**config.mk**
```make
export PLATFORM = asap7
export DESIGN_NAME = addsub_seq_ctrl
export DESIGN_NICKNAME = d
export VERILOG_FILES = /design/src/rtl/addsub_seq_ctrl.sv
export SDC_FILE = /design/constraint.sdc
export NUM_CORES = 1
export LEC_CHECK = 0
export ABC_AREA = 1
export BUFFER_PORTS_ARGS = -buffer_cell BUFx4_ASAP7_75t_R
export CAP_MARGIN = 20
export CORE_MARGIN = 2
export CORE_UTILIZATION = 55
export CORNER = TC
export DETAILED_ROUTE_END_ITERATION = 10
export PLACE_DENSITY = 0.83
export REMOVE_ABC_BUFFERS = 1
export SYNTH_ARGS = -nofsm -noshare
export SYNTH_HDL_FRONTEND = slang
export SYNTH_HIERARCHICAL = 1
export SYNTH_MINIMUM_KEEP_SIZE = 0
export SYNTH_SLANG_ARGS = --single-unit
```
**constraint.sdc**
```tcl
# times in ps, capacitances in fF
create_clock -name clk -period 800 [get_ports clk]
set_clock_uncertainty 15 [all_clocks]
set_input_delay 240 -clock clk [delete_from_list [all_inputs] [get_ports clk]]
set_output_delay 240 -clock clk [all_outputs]
set_load 2 [all_outputs]
```
**src/rtl/addsub_seq_ctrl.sv**
```systemverilog
// Byte-serial multi-precision add/subtract sequencer built around one shared
// 8-bit ripple adder; operands arrive and results leave over valid/ready.

module adder8 (
  input  logic [7:0] A,
  input  logic [7:0] B,
  input  logic       c_in,
  output logic [7:0] S,
  output logic       c_out
);
  logic [8:0] w_c;

  always_comb begin
    w_c    = '0;
    S      = '0;
    w_c[0] = c_in;
    for (int unsigned i = 0; i < 8; i++) begin
      S[i]     = A[i] ^ B[i] ^ w_c[i];
      w_c[i+1] = (A[i] & B[i]) | (w_c[i] & (A[i] ^ B[i]));
    end
    c_out = w_c[8];
  end
endmodule

module addsub_seq_ctrl #(
  parameter int WORDS = 4
) (
  input  logic               clk,
  input  logic               rst_n,
  input  logic               in_valid,
  output logic               in_ready,
  input  logic [8*WORDS-1:0] op_a,
  input  logic [8*WORDS-1:0] op_b,
  input  logic               sub,
  input  logic               c_in,
  output logic               out_valid,
  input  logic               out_ready,
  output logic [8*WORDS-1:0] sum,
  output logic               c_out,
  output logic               ovf,
  output logic               zero,
  output logic               busy
);
  localparam int          W    = 8 * WORDS;
  localparam int unsigned IW   = (WORDS > 1) ? $clog2(WORDS) : 1;
  localparam logic [IW-1:0] LAST = IW'(WORDS - 1);

  typedef enum logic [1:0] {
    IDLE = 2'd0,
    RUN  = 2'd1,
    DONE = 2'd2
  } state_t;

  state_t        r_state;
  logic [W-1:0]  r_a;
  logic [W-1:0]  r_b;
  logic [W-1:0]  r_sum;
  logic          r_carry;
  logic [IW-1:0] r_idx;
  logic          r_out_valid;
  logic          r_busy;
  logic          r_c_out;
  logic          r_ovf;
  logic          r_zero;

  logic [7:0]    w_a_byte;
  logic [7:0]    w_b_byte;
  logic [7:0]    w_s;
  logic          w_co;
  logic [W-1:0]  w_sum_next;

  // Byte lane select for the shared adder, and the sum with the current
  // byte merged in so zero can be judged on the fully assembled result.
  always_comb begin
    w_a_byte   = '0;
    w_b_byte   = '0;
    w_sum_next = r_sum;
    for (int unsigned i = 0; i < WORDS; i++) begin
      if (r_idx == IW'(i)) begin
        w_a_byte             = r_a[i*8 +: 8];
        w_b_byte             = r_b[i*8 +: 8];
        w_sum_next[i*8 +: 8] = w_s;
      end
    end
  end

  adder8 u_adder8 (
    .A     (w_a_byte),
    .B     (w_b_byte),
    .c_in  (r_carry),
    .S     (w_s),
    .c_out (w_co)
  );

  always_ff @(posedge clk or negedge rst_n) begin
    if (!rst_n) begin
      r_state     <= IDLE;
      r_a         <= '0;
      r_b         <= '0;
      r_sum       <= '0;
      r_carry     <= 1'b0;
      r_idx       <= '0;
      r_out_valid <= 1'b0;
      r_busy      <= 1'b0;
      r_c_out     <= 1'b0;
      r_ovf       <= 1'b0;
      r_zero      <= 1'b0;
    end else begin
      case (r_state)
        IDLE: begin
          if (in_valid) begin
            r_a     <= op_a;
            r_b     <= sub ? ~op_b : op_b;
            r_carry <= sub ? 1'b1 : c_in;
            r_idx   <= '0;
            r_busy  <= 1'b1;
            r_state <= RUN;
          end
        end
        RUN: begin
          r_sum   <= w_sum_next;
          r_carry <= w_co;
          if (r_idx == LAST) begin
            r_idx       <= '0;
            r_c_out     <= w_co;
            r_ovf       <= (r_a[W-1] == r_b[W-1]) && (w_s[7] != r_a[W-1]);
            r_zero      <= (w_sum_next == '0);
            r_out_valid <= 1'b1;
            r_state     <= DONE;
          end else begin
            r_idx <= r_idx + 1'b1;
          end
        end
        DONE: begin
          if (out_ready) begin
            r_out_valid <= 1'b0;
            r_busy      <= 1'b0;
            r_state     <= IDLE;
          end
        end
        default: r_state <= IDLE;
      endcase
    end
  end

  // Gated by rst_n so the block never advertises readiness while held in reset.
  assign in_ready  = rst_n && (r_state == IDLE);
  assign out_valid = r_out_valid;
  assign busy      = r_busy;
  assign sum       = r_sum;
  assign c_out     = r_c_out;
  assign ovf       = r_ovf;
  assign zero      = r_zero;
endmodule

```
==> impl_results.html, run 1 <==
<table>
<tr><th>Metric</th><th>Value</th></tr>
<tr><th colspan="2">GRT</th></tr>
<tr><td>Pin count of the biggest net entering global routing</td><td>107</td></tr>
<tr><td>Total global-route track usage</td><td>8.09%</td></tr>
<tr><td>Total global routing overflow</td><td>0</td></tr>
<tr><td>Via count of the first global-routing pass</td><td>5656</td></tr>
<tr><td>First-pass GRT wire length</td><td>2960 um</td></tr>
<tr><th colspan="2">Floorplan</th></tr>
<tr><td>Vertical die dimension</td><td>16.7 um</td></tr>
<tr><td>FP Rows</td><td>46</td></tr>
<tr><td>Io pins</td><td>108</td></tr>
<tr><td>Horizontal die dimension</td><td>16.7 um</td></tr>
<tr><td>Initial standard-cell utilization of the core</td><td>56.7%</td></tr>
<tr><td>DIE AREA</td><td>approximately 280 um2</td></tr>
<tr><td>Area of the core</td><td>157 um2</td></tr>
<tr><th colspan="2">Placed design</th></tr>
<tr><td>Placed wire-length estimate after detailed placement</td><td>1440 um</td></tr>
<tr><td>Final weighted congestion in routability-driven placement</td><td>0.594</td></tr>
<tr><td>Placed Cells</td><td>882</td></tr>
<tr><td>Pre-CTS WS</td><td>~38 ps</td></tr>
<tr><td>Post-placement cell area</td><td>105 um2</td></tr>
<tr><td>PortBufs</td><td>107</td></tr>
<tr><th colspan="2">Cells and area</th></tr>
<tr><td>Filler Cell Count</td><td>810</td></tr>
<tr><td>Synthesis-to-layout area growth</td><td>19.8%</td></tr>
<tr><td>Commonest cells after routing, fill and taps aside</td><td>116 x BUFx4, 106 x NOR2x1, 106 x DFFASRHQNx1, 106 x TIEHIx1, 103 x AO21x1</td></tr>
<tr><td>Number of nets in the layout</td><td>880</td></tr>
<tr><td>Most common cell after layout, fill and taps aside</td><td>BUFx4</td></tr>
<tr><td>Antenna Diode Count</td><td>0</td></tr>
<tr><td>Fraction of layout cells with a size suffix above 1</td><td>about 28%</td></tr>
<tr><td>Final core occ</td><td>between 60% and 70%</td></tr>
<tr><td>Non-Filler Instances</td><td>approximately 900</td></tr>
<tr><td>Layout Cell Area excl Fill</td><td>between 100 and 150 um2</td></tr>
<tr><th colspan="2">Yosys</th></tr>
<tr><td>Synth warn</td><td>33</td></tr>
<tr><td>Fraction of the mapped netlist area in simple logic gates</td><td>between 15 and 20%</td></tr>
<tr><td>Combinational family with the most area after synthesis</td><td>compound AO/OA/AOI/OAI gates</td></tr>
<tr><td>Xor-xnor portion of the synthesized cell area</td><td>5.77%</td></tr>
<tr><td>Prevailing post-synth register cell</td><td>DFFASRHQNx1</td></tr>
<tr><td>Count of cell types in the netlist</td><td>33</td></tr>
<tr><td>Number of register bits inferred by synthesis</td><td>106</td></tr>
<tr><td>Share of synthesized area occupied by flip-flops and latches</td><td>between 40% and 50%</td></tr>
<tr><td>Summed instance area of the synthesized netlist</td><td>89.0 um2</td></tr>
<tr><td>Average cell area after synthesis</td><td>roughly 0.15 um2</td></tr>
<tr><td>Share of flip-flops with an asynchronous set or reset after synthesis</td><td>100%</td></tr>
<tr><td>Compound-Gate Fraction of Synth Area</td><td>approximately 22%</td></tr>
<tr><td>Post-synthesis share of cell area spent on full adders, half adders and majority gates</td><td>1.84%</td></tr>
<tr><td>Synthesized instance count</td><td>608</td></tr>
<tr><th colspan="2">Clock tree</th></tr>
<tr><td>Post-CTS Hold Fix Bufs</td><td>0</td></tr>
<tr><td>Later-pin clock latency in the skew report</td><td>68 ps</td></tr>
<tr><td>Total CTS buffers</td><td>9</td></tr>
<tr><td>Clock transition at the registers of the reported paths</td><td>roughly 31 ps</td></tr>
<tr><td>Cell at the root of the clock tree</td><td>BUFx4</td></tr>
<tr><td>H-tree Lvls</td><td>3</td></tr>
<tr><td>CTS tree</td><td>built</td></tr>
<tr><td>Clock sink count</td><td>106</td></tr>
<tr><td>Buffer depth of the longest clock path</td><td>2</td></tr>
<tr><th colspan="2">Drt</th></tr>
<tr><td>Number of iterations in the first detailed-routing pass</td><td>4</td></tr>
<tr><td>M3 wire length</td><td>894 um</td></tr>
<tr><td>Per-cell routed wire length</td><td>a little over 2 um</td></tr>
<tr><td>Max layer used</td><td>M5</td></tr>
<tr><td>M4 Routed Length</td><td>200 um</td></tr>
<tr><td>DRT Wirelength</td><td>1850 um</td></tr>
<tr><td>Number of DRC violations after detailed routing</td><td>0</td></tr>
<tr><td>Routed vias</td><td>5973</td></tr>
<tr><td>Post-DR vias/cell</td><td>6.64</td></tr>
<tr><td>Post-route ant nets</td><td>0</td></tr>
<tr><td>Iteration-0 DRC Markers</td><td>155</td></tr>
<tr><td>Routed M2 length</td><td>667 um</td></tr>
<tr><th colspan="2">Setup path</th></tr>
<tr><td>Maximum fanout count along the critical path</td><td>17</td></tr>
<tr><td>Slowest stage cell on the critical path</td><td>DFFASRHQNx1</td></tr>
<tr><td>CP arrival</td><td>784 ps</td></tr>
<tr><td>Number of cell instances on the worst register-to-register path</td><td>28</td></tr>
<tr><td>Data required time at the worst endpoint</td><td>approximately 830 ps</td></tr>
<tr><td>Reg-to-reg critical path startpoint</td><td>r_idx[0]</td></tr>
<tr><td>Crit path launch type</td><td>flop</td></tr>
<tr><td>Class of the most critical setup path</td><td>reg2reg</td></tr>
<tr><td>Startpoint of the worst setup timing path</td><td>r_idx[0]</td></tr>
<tr><td>Worst reg-to-reg setup slack</td><td>50 ps</td></tr>
<tr><td>R2R Path End</td><td>zero</td></tr>
<tr><td>CP max stage delay</td><td>roughly 73 ps</td></tr>
<tr><td>Crit. End Element</td><td>flop</td></tr>
<tr><th colspan="2">STA</th></tr>
<tr><td>Slew at the pin closest to its max-slew limit</td><td>between 200 and 300 ps</td></tr>
<tr><td>Min Clock Period, post-route</td><td>about 750 ps</td></tr>
<tr><td>Smallest setup slack after layout</td><td>49.9 ps</td></tr>
<tr><td>Hold Violations, Final</td><td>0</td></tr>
<tr><td>Ratio of final minimum period to clock period</td><td>93.8%</td></tr>
<tr><td># setup viols final</td><td>0</td></tr>
<tr><td>RSZ-0062 raised after global routing</td><td>no</td></tr>
<tr><td>Max-slew violation total from the final report</td><td>0</td></tr>
<tr><td>Slew HR</td><td>12.9%</td></tr>
<tr><td>Fmax</td><td>~1300 MHz</td></tr>
<tr><th colspan="2">Worst hold path</th></tr>
<tr><td>Depth of the worst hold-timing path</td><td>1</td></tr>
<tr><td>HP Start</td><td>ovf</td></tr>
<tr><td>Classification of the worst-slack hold path</td><td>reg2reg</td></tr>
<tr><td>Worst hold path endpoint</td><td>ovf</td></tr>
<tr><th colspan="2">Outcome</th></tr>
<tr><td>Outcome</td><td>finished clean</td></tr>
<tr><th colspan="2">Run</th></tr>
<tr><td>Max Cap Violations</td><td>0</td></tr>
</table>
[cells in the mapped netlist, types with 4 or more instances]
cell         instances  area share [%]
AND3x1               8            0.79
AO21x1             103              10
AOI21x1             16             2.1
AOI22x1             11             1.8
BUFx2               30             2.5
BUFx3                8            0.79
DFFASRHQNx1        106              45
FAx1                 8             1.8
INVx1               50             2.5
INVx2                6            0.39
INVx3               16             1.3
NAND2x1             21             2.1
NAND3x1              9             1.6
NOR2x1             106              10
OA21x2              18             2.1
OA22x2              11             1.8
OAI21x1             24             3.1
OAI22x1              4            0.66
XOR2x2              32             5.8
[layer usage]
| layer | global-route usage [%] | vias up |
|---|---|---|
| M1 | - | 2223 |
| M2 | 18.2 | 3246 |
| M3 | 15.6 | 421 |
| M4 | 2.65 | 83 |
| M5 | 3.17 | 0 |
| M6 | 0 | 0 |
| M7 | 0 | - |
[registers in the layout, summed over array words and instances (netlist names)]
name	flops
busy	1
c_out	1
out_valid	1
ovf	1
r_a	32
r_b	32
r_carry	1
r_idx	2
r_state	2
sum	32
zero	1
[per-stage QoR]
step	setup TNS, ps	hold WS, ps
floorplan	-591	41.4
global placement	0	44.4
detailed placement	0	46.2
CTS	0	45.3
global route	0	46.4
finish	0	46.0
[what timing repair did]
item / 4_1_cts / 5_1_grt
endpoints found under the setup margin: 0 / 1
setup buffers: 0 / 1
resized for setup: 0 / 0
[worst max path at each step]
| stage | endpoint | depth (start not counted) | slack, ps |
|---|---|---|---|
| final | zero | 28 | 50 |
| after global routing | zero | 28 | 16 |
| after CTS | zero | 27 | 33 |
| after detailed placement | zero | 27 | 38 |
| after global placement | zero | 27 | 50 |
| after floorplan | zero | 27 | -126 |
[kinds of logic (layout without fill, tap and decap cells)]
kind of cell	Yosys count	after routing
compound gates	191	191
xor+xnor	32	32
fa+ha+maj	8	8
buf+inv	116	210
flops	106	106
other cells	1	106
simple gates	154	154
[area by class of cell]
cell class | instances | area [um2] | area share (%)
Multi-Input combinational cell | 385 | 41.1 | 38.6
Sequential cell | 106 | 40.2 | 37.7
Timing Repair Buffer | 121 | 12.3 | 11.5
Tie cell | 106 | 4.64 | 4.35
Inverter | 73 | 3.79 | 3.56
Tap cell | 92 | 2.68 | 2.52
Clock buffer | 14 | 1.72 | 1.61
Clock inverter | 2 | 0.204 | 0.191
[worst max-delay path: cells and delay by family, from the launching register on]
kind / cells / cell delay (ps)
flops: 1 / 73
simple gates: 9 / 180
fa+ha+maj: 8 / 274
compound gates: 1 / 12
buf+inv: 10 / 173
Power of run 1 is left out: the tool's default activity adds up to more than one toggle a clock period on the data nets, which glitch-free logic cannot reach.
==> run 2, diff against run 1 <==
--- a/config.mk
+++ b/config.mk
@@ -12,6 +12,7 @@
 export CORE_UTILIZATION = 55
 export CORNER = TC
 export DETAILED_ROUTE_END_ITERATION = 10
+export GPL_TIMING_DRIVEN = 0
 export PLACE_DENSITY = 0.83
 export REMOVE_ABC_BUFFERS = 1
 export SYNTH_ARGS = -nofsm -noshare
==> run 2 against run 1 <==
The run now ends with slew limit unresolved. First-iteration DRC count is 37% higher. Fmax decreased by 2.2%. Wire length increased by 0.86%. Worst setup slack worse by 17 ps. Cell area up 2.5%. Non-clock buffer count grew 16. Register-to-register slack worse by 17 ps. Critical endpoint unchanged. Utilization increased by 1.7 points. Critical path depth grew 1. Global-route usage shrank 0.095 points. Sequential cell count unchanged. Clock-buffer cell count is 2 higher.
==> impl_results.html, run 2 (synthesis gave the netlist of run 1 again) <==
<table>
<tr><th>Metric</th><th>Value</th></tr>
<tr><th colspan="2">Clock tree</th></tr>
<tr><td>Post-CTS Hold Fix Bufs</td><td>0</td></tr>
<tr><td>Cell at the root of the clock tree</td><td>BUFx4</td></tr>
<tr><td>Clock transition at the registers of the reported paths</td><td>29 ps</td></tr>
<tr><td>CTS tree</td><td>built</td></tr>
<tr><td>Clock sink count</td><td>106</td></tr>
<tr><td>Later-pin clock latency in the skew report</td><td>roughly 67 ps</td></tr>
<tr><td>Total CTS buffers</td><td>9</td></tr>
<tr><td>Buffer depth of the longest clock path</td><td>2</td></tr>
<tr><td>H-tree Lvls</td><td>3</td></tr>
<tr><th colspan="2">Placed design</th></tr>
<tr><td>Placed wire-length estimate after detailed placement</td><td>1380 um</td></tr>
<tr><td>Pre-CTS WS</td><td>-159 ps</td></tr>
<tr><td>PortBufs</td><td>107</td></tr>
<tr><td>Final weighted congestion in routability-driven placement</td><td>0.571</td></tr>
<tr><th colspan="2">Setup path</th></tr>
<tr><td>Class of the most critical setup path</td><td>reg2reg</td></tr>
<tr><td>Slowest stage cell on the critical path</td><td>DFFASRHQNx1</td></tr>
<tr><td>R2R Path End</td><td>zero</td></tr>
<tr><td>Crit. End Element</td><td>flop</td></tr>
<tr><td>CP arrival</td><td>802 ps</td></tr>
<tr><td>Crit path launch type</td><td>flop</td></tr>
<tr><td>Data required time at the worst endpoint</td><td>835 ps</td></tr>
<tr><td>CP max stage delay</td><td>just under 70 ps</td></tr>
<tr><td>Maximum fanout count along the critical path</td><td>12</td></tr>
<tr><td>Number of cell instances on the worst register-to-register path</td><td>29</td></tr>
<tr><td>Most common cell type on the critical path</td><td>INVx3</td></tr>
<tr><td>Worst reg-to-reg setup slack</td><td>33 ps</td></tr>
<tr><td>Reg-to-reg critical path startpoint</td><td>r_idx[0]</td></tr>
<tr><th colspan="2">STA</th></tr>
<tr><td>Worst hold margin</td><td>about 45 ps</td></tr>
<tr><td>Ratio of final minimum period to clock period</td><td>between 90% and 100%</td></tr>
<tr><td>Fmax</td><td>1300 MHz</td></tr>
<tr><td>Slew HR</td><td>-4.98%</td></tr>
<tr><td>Min Clock Period, post-route</td><td>767 ps</td></tr>
<tr><td>RSZ-0062 raised after global routing</td><td>no</td></tr>
<tr><td>Hold Violations, Final</td><td>0</td></tr>
<tr><td># setup viols final</td><td>0</td></tr>
<tr><td>Max-slew violation total from the final report</td><td>32</td></tr>
<tr><td>Smallest setup slack after layout</td><td>between 30 and 40 ps</td></tr>
<tr><td>Slew at the pin closest to its max-slew limit</td><td>336 ps</td></tr>
<tr><th colspan="2">GRT</th></tr>
<tr><td>Total global routing overflow</td><td>0</td></tr>
<tr><td>Pin count of the biggest net entering global routing</td><td>roughly 110</td></tr>
<tr><td>GR M2 Demand/Resource</td><td>between 15 and 20%</td></tr>
<tr><td>Total global-route track usage</td><td>7.99%</td></tr>
<tr><td>Most Crowded Layer GR</td><td>M2</td></tr>
<tr><td>First-pass GRT wire length</td><td>2950 um</td></tr>
<tr><td>Grt M3 use</td><td>between 15 and 20%</td></tr>
<tr><td>Via count of the first global-routing pass</td><td>5696</td></tr>
<tr><td>M4 demand-to-capacity share in global routing</td><td>2.77%</td></tr>
<tr><th colspan="2">Worst hold path</th></tr>
<tr><td>Worst hold path endpoint</td><td>ovf</td></tr>
<tr><td>Classification of the worst-slack hold path</td><td>reg2reg</td></tr>
<tr><td>Depth of the worst hold-timing path</td><td>1</td></tr>
<tr><td>HP Start</td><td>ovf</td></tr>
<tr><th colspan="2">Drt</th></tr>
<tr><td>Number of iterations in the first detailed-routing pass</td><td>7</td></tr>
<tr><td>Per-cell routed wire length</td><td>2.04 um</td></tr>
<tr><td>Iteration-0 DRC Markers</td><td>213</td></tr>
<tr><td>Post-route ant nets</td><td>0</td></tr>
<tr><td>Number of DRC violations after detailed routing</td><td>0</td></tr>
<tr><td>DRT Wirelength</td><td>approximately 1900 um</td></tr>
<tr><td>Routed vias</td><td>a little over 6000</td></tr>
<tr><td>Post-DR vias/cell</td><td>6.67</td></tr>
<tr><th colspan="2">Cells and area</th></tr>
<tr><td>Number of nets in the layout</td><td>896</td></tr>
<tr><td>Antenna Diode Count</td><td>0</td></tr>
<tr><td>Most common cell after layout, fill and taps aside</td><td>BUFx4</td></tr>
<tr><td>Final core occ</td><td>between 60% and 70%</td></tr>
<tr><td>Fraction of layout cells with a size suffix above 1</td><td>29.5%</td></tr>
<tr><td>Commonest cells after routing, fill and taps aside</td><td>116 x BUFx4, 106 x NOR2x1, 106 x DFFASRHQNx1, 106 x TIEHIx1, 103 x AO21x1</td></tr>
<tr><td>Synthesis-to-layout area growth</td><td>22.8%</td></tr>
<tr><td>Filler Cell Count</td><td>just under 800</td></tr>
<tr><th colspan="2">Floorplan</th></tr>
<tr><td>Horizontal die dimension</td><td>16.7 um</td></tr>
<tr><td>DIE AREA</td><td>about 280 um2</td></tr>
<tr><td>Initial standard-cell utilization of the core</td><td>56.7%</td></tr>
<tr><td>Io pins</td><td>108</td></tr>
<tr><td>Area of the core</td><td>between 150 and 200 um2</td></tr>
<tr><td>FP Rows</td><td>46</td></tr>
<tr><td>Vertical die dimension</td><td>16.7 um</td></tr>
<tr><th colspan="2">Run</th></tr>
<tr><td>Max Cap Violations</td><td>0</td></tr>
<tr><th colspan="2">Outcome</th></tr>
<tr><td>Failing checks</td><td>slew limit</td></tr>
<tr><td>Outcome</td><td>finished with violations</td></tr>
</table>
[run 2: cell count changes in the layout (fill, tap and decap cells not counted)]
| cell | change |
|---|---|
| BUFx10 | +7 |
| BUFx6f | +6 |
| INVx2 | -3 |
| BUFx3 | +2 |
| BUFx4f | +2 |
| BUFx2 | +1 |
| INVx3 | +1 |
| INVx4 | +1 |
| INVx6 | -1 |
[run 2: area by class of cell]
cell class / instances / area, um2 / area share (%)
Clock buffer: 16 / 2.00 / 1.83
Multi-Input combinational cell: 385 / 41.1 / 37.6
Tap cell: 92 / 2.68 / 2.46
Tie cell: 106 / 4.64 / 4.24
Timing Repair Buffer: 137 / 14.8 / 13.5
Inverter: 73 / 3.86 / 3.54
Sequential cell: 106 / 40.2 / 36.8
[run 2: worst max-delay path: cells and delay by family (launching register included)]
kind / cells / cell delay, ps
buf+inv: 11 / 188
compound gates: 1 / 12
fa+ha+maj: 8 / 282
simple gates: 9 / 175
flops: 1 / 68
[run 2: timing repair]
action | in CTS | in global routing
pin swaps | 1 | 3
gates resized for setup | 1 | 6
endpoints found under the setup margin | 15 | 1
setup buffers | 4 | 13
[run 2: metrics by stage]
step | cell area [um2] | instances | TNS, ps
4_1_cts | 108 | 902 | 0
3_3_place_gp | 103 | 869 | -8626
3_5_place_dp | 106 | 882 | -1040
6_report | 109 | 915 | 0
5_1_grt | 109 | 915 | 0
2_1_floorplan | 89.7 | 670 | -591
[run 2: routing by layer]
metal | part of all wire, % | routed length (um) | vias up
M7 | 0 | 0 | -
M6 | 0 | 0 | 0
M5 | 4.4 | 82 | 0
M4 | 13 | 240 | 76
M3 | 48 | 905 | 456
M2 | 34 | 640 | 3313
M1 | - | - | 2255
[run 2: worst max-delay path by stage]
stage                        start   end  slack, ps  cells after the start
after floorplan           r_idx[1]  zero       -126                     27
after global placement    r_idx[1]  zero       -253                     27
after detailed placement  r_idx[0]  zero       -159                     27
after CTS                 r_idx[0]  zero          9                     28
after global routing      r_idx[1]  zero          3                     29
final                     r_idx[0]  zero         33                     29
Power of run 2 is left out for the same reason.
==> run 3, diff against run 2 <==
--- a/config.mk
+++ b/config.mk
@@ -5,7 +5,6 @@
 export SDC_FILE = /design/constraint.sdc
 export NUM_CORES = 1
 export LEC_CHECK = 0
-export ABC_AREA = 1
 export BUFFER_PORTS_ARGS = -buffer_cell BUFx4_ASAP7_75t_R
 export CAP_MARGIN = 20
 export CORE_MARGIN = 2
==> run 3 against run 2 <==
The run now ends clean. Hold slack lost 3.8 ps. Synthesized cell count grew 4.3%. Register-to-register slack gained 9.8 ps. Sequential cell count is the same. Critical path type unchanged.
==> impl_results.html, run 3 <==
<table>
<tr><th>Metric</th><th>Value</th></tr>
<tr><th colspan="2">Outcome</th></tr>
<tr><td>Outcome</td><td>finished clean</td></tr>
<tr><th colspan="2">Yosys</th></tr>
<tr><td>Synthesized instance count</td><td>634</td></tr>
<tr><td>Share of flip-flops with an asynchronous set or reset after synthesis</td><td>100%</td></tr>
<tr><td>Number of register bits inferred by synthesis</td><td>between 100 and 150</td></tr>
<tr><td>Cell type contributing the most total cell area after synthesis</td><td>DFFASRHQNx1</td></tr>
<tr><td>Count of cell types in the netlist</td><td>31</td></tr>
<tr><td>Summed instance area of the synthesized netlist</td><td>87.5 um2</td></tr>
<tr><td>Synth warn</td><td>33</td></tr>
<tr><td>Share of synthesized area occupied by flip-flops and latches</td><td>45.9%</td></tr>
<tr><td>Average cell area after synthesis</td><td>0.138 um2</td></tr>
<tr><td>Cell with the most instances after synthesis</td><td>AO21x1</td></tr>
<tr><td>Area share of the largest cell type after synthesis</td><td>45.9%</td></tr>
<tr><td>Synth cell count leaders</td><td>109 x AO21x1, 106 x DFFASRHQNx1, 83 x INVx1</td></tr>
<tr><td>Top cells by area, synth</td><td>DFFASRHQNx1 46%, AO21x1 11%, OA21x2 5.9%</td></tr>
<tr><td>Prevailing post-synth register cell</td><td>DFFASRHQNx1</td></tr>
<tr><th colspan="2">Drt</th></tr>
<tr><td>Post-DR vias/cell</td><td>6.57</td></tr>
<tr><td>Number of DRC violations after detailed routing</td><td>0</td></tr>
<tr><td>Post-route ant nets</td><td>0</td></tr>
<tr><td>Iteration-0 DRC Markers</td><td>approximately 130</td></tr>
<tr><td>M4 Routed Length</td><td>around 250 um</td></tr>
<tr><td>Per-cell routed wire length</td><td>1.94 um</td></tr>
<tr><td>Number of iterations in the first detailed-routing pass</td><td>4</td></tr>
<tr><td>Routed M2 length</td><td>between 600 and 700 um</td></tr>
<tr><td>M3 wire length</td><td>855 um</td></tr>
<tr><td>DRT Wirelength</td><td>1800 um</td></tr>
<tr><td>Routed vias</td><td>a little over 6000</td></tr>
<tr><th colspan="2">Floorplan</th></tr>
<tr><td>Vertical die dimension</td><td>16.6 um</td></tr>
<tr><td>Horizontal die dimension</td><td>16.6 um</td></tr>
<tr><td>FP Rows</td><td>46</td></tr>
<tr><td>Area of the core</td><td>around 160 um2</td></tr>
<tr><td>DIE AREA</td><td>276 um2</td></tr>
<tr><td>Io pins</td><td>108</td></tr>
<tr><td>Initial standard-cell utilization of the core</td><td>56.2%</td></tr>
<tr><th colspan="2">STA</th></tr>
<tr><td>Slew at the pin closest to its max-slew limit</td><td>approximately 300 ps</td></tr>
<tr><td>Min Clock Period, post-route</td><td>757 ps</td></tr>
<tr><td># setup viols final</td><td>0</td></tr>
<tr><td>Slew HR</td><td>6.73%</td></tr>
<tr><td>Fmax</td><td>1320 MHz</td></tr>
<tr><td>Max-slew violation total from the final report</td><td>0</td></tr>
<tr><td>Worst hold margin</td><td>41.4 ps</td></tr>
<tr><td>Hold Violations, Final</td><td>0</td></tr>
<tr><td>RSZ-0062 raised after global routing</td><td>no</td></tr>
<tr><td>Ratio of final minimum period to clock period</td><td>94.6%</td></tr>
<tr><th colspan="2">Placed design</th></tr>
<tr><td>Final weighted congestion in routability-driven placement</td><td>0.541</td></tr>
<tr><td>Placed wire-length estimate after detailed placement</td><td>~1400 um</td></tr>
<tr><td>PortBufs</td><td>107</td></tr>
<tr><th colspan="2">Clock tree</th></tr>
<tr><td>H-tree Lvls</td><td>3</td></tr>
<tr><td>CTS tree</td><td>built</td></tr>
<tr><td>Clock transition at the registers of the reported paths</td><td>27 ps</td></tr>
<tr><td>Total CTS buffers</td><td>9</td></tr>
<tr><td>Buffer depth of the longest clock path</td><td>2</td></tr>
<tr><td>Cell at the root of the clock tree</td><td>BUFx4</td></tr>
<tr><td>Clock sink count</td><td>106</td></tr>
<tr><td>Later-pin clock latency in the skew report</td><td>66 ps</td></tr>
<tr><th colspan="2">Worst hold path</th></tr>
<tr><td>Classification of the worst-slack hold path</td><td>reg2reg</td></tr>
<tr><td>Worst hold path endpoint</td><td>out_valid</td></tr>
<tr><td>Depth of the worst hold-timing path</td><td>1</td></tr>
<tr><td>HP Start</td><td>out_valid</td></tr>
<tr><th colspan="2">Cells and area</th></tr>
<tr><td>Final core occ</td><td>68.8%</td></tr>
<tr><td>Fraction of layout cells with a size suffix above 1</td><td>35.3%</td></tr>
<tr><td>Commonest cells after routing, fill and taps aside</td><td>116 x BUFx4, 109 x AO21x1, 106 x DFFASRHQNx1, 106 x TIEHIx1, 82 x INVx1</td></tr>
<tr><td>Antenna Diode Count</td><td>0</td></tr>
<tr><td>Synthesis-to-layout area growth</td><td>22.3%</td></tr>
<tr><td>Most common cell after layout, fill and taps aside</td><td>BUFx4</td></tr>
<tr><td>Number of nets in the layout</td><td>~910</td></tr>
<tr><th colspan="2">Run</th></tr>
<tr><td>Max Cap Violations</td><td>0</td></tr>
<tr><th colspan="2">Setup path</th></tr>
<tr><td>Reg-to-reg critical path startpoint</td><td>r_idx[0]</td></tr>
<tr><td>CP arrival</td><td>792 ps</td></tr>
<tr><td>Crit. End Element</td><td>flop</td></tr>
<tr><td>Maximum fanout count along the critical path</td><td>16</td></tr>
<tr><td>R2R Path End</td><td>zero</td></tr>
<tr><td>Number of cell instances on the worst register-to-register path</td><td>26</td></tr>
<tr><td>Crit path launch type</td><td>flop</td></tr>
<tr><td>Data required time at the worst endpoint</td><td>roughly 830 ps</td></tr>
<tr><td>Worst reg-to-reg setup slack</td><td>roughly 43 ps</td></tr>
<tr><td>Class of the most critical setup path</td><td>reg2reg</td></tr>
<tr><th colspan="2">GRT</th></tr>
<tr><td>Total global-route track usage</td><td>roughly 7.9%</td></tr>
<tr><td>First-pass GRT wire length</td><td>2910 um</td></tr>
<tr><td>Total global routing overflow</td><td>0</td></tr>
<tr><td>Pin count of the biggest net entering global routing</td><td>108</td></tr>
<tr><td>Via count of the first global-routing pass</td><td>5842</td></tr>
</table>
==> run 3: cell count changes after synthesis, moves of 28 or more <==
cell,previous run,this run
NOR2x1,106,44
NAND2x1,21,56
INVx1,50,83
OA21x2,18,51
AND2x2,1,29
==> run 3: how the worst max path moves through the flow <==
stage	startpoint	endpoint	depth (start not counted)
floorplan	r_idx[0]	zero	24
global placement	r_idx[0]	zero	24
detailed placement	r_idx[1]	zero	24
CTS	r_idx[0]	zero	26
global route	r_idx[0]	zero	26
finish	r_idx[0]	zero	26
==> run 3: through the flow <==
stage	instance area (um2)	TNS (ps)	instances	setup slack (ps)
3_5_place_dp	105	-664	908	-165
4_1_cts	107	0	927	41.8
2_1_floorplan	88.6	-405	696	-135
3_3_place_gp	102	-1400	895	-216
6_report	107	0	927	42.8
5_1_grt	107	0	927	14.0
==> run 3: area by class of cell <==
type	instances	area, um2
inverter	100	4.87
multi-input combinational	384	38.9
fill	791	48.6
sequential	106	40.2
tie	106	4.64
clock buffer	16	2.00
tap	92	2.68
timing repair buffer	123	13.7
==> run 3: repair_timing <==
action,4_1_cts,5_1_grt
gates resized for setup,1,0
setup buffers,3,0
setup endpoints to repair,12,0
hold buffers,0,0
==> run 3: per-layer routing <==
layer	share of wire [%]	vias to the layer above	track usage, %
M5	4.4	0	2.91
M4	14	61	3.26
M1	-	2290	-
M6	0	0	0
M3	48	447	15.3
M7	0	-	0
M2	34	3296	17.3
==> run 3: logic make-up after synthesis <==
| logic type | share of synthesized area, % |
|---|---|
| AO/OA/AOI/OAI | 21.3 |
| AND/OR/NAND/NOR | 15.4 |
| buffers and inverters | 9.53 |
| flip-flops | 45.9 |
| XOR/XNOR | 5.87 |
| adder cells (fa/ha/maj) | 1.87 |
| other | 0.0500 |
==> run 3: critical path: stages (launching register included) <==
cell and delay [ps]:
DFFASRHQNx1 67, BUFx6f 30, BUFx10 30, NAND2x1 9, OA211x2 35, AO21x1 30
FAx1 35, INVx3 12, FAx1 30, INVx3 13, FAx1 32, INVx3 12
FAx1 30, INVx3 12, FAx1 30, INVx3 12, FAx1 31, INVx3 12
FAx1 31, INVx3 14, FAx1 57, INVx3 26, INVx1 17, AO32x1 27
AO21x1 19, AND5x1 35, AO32x2 28
Power of run 3 is left out for the same reason.
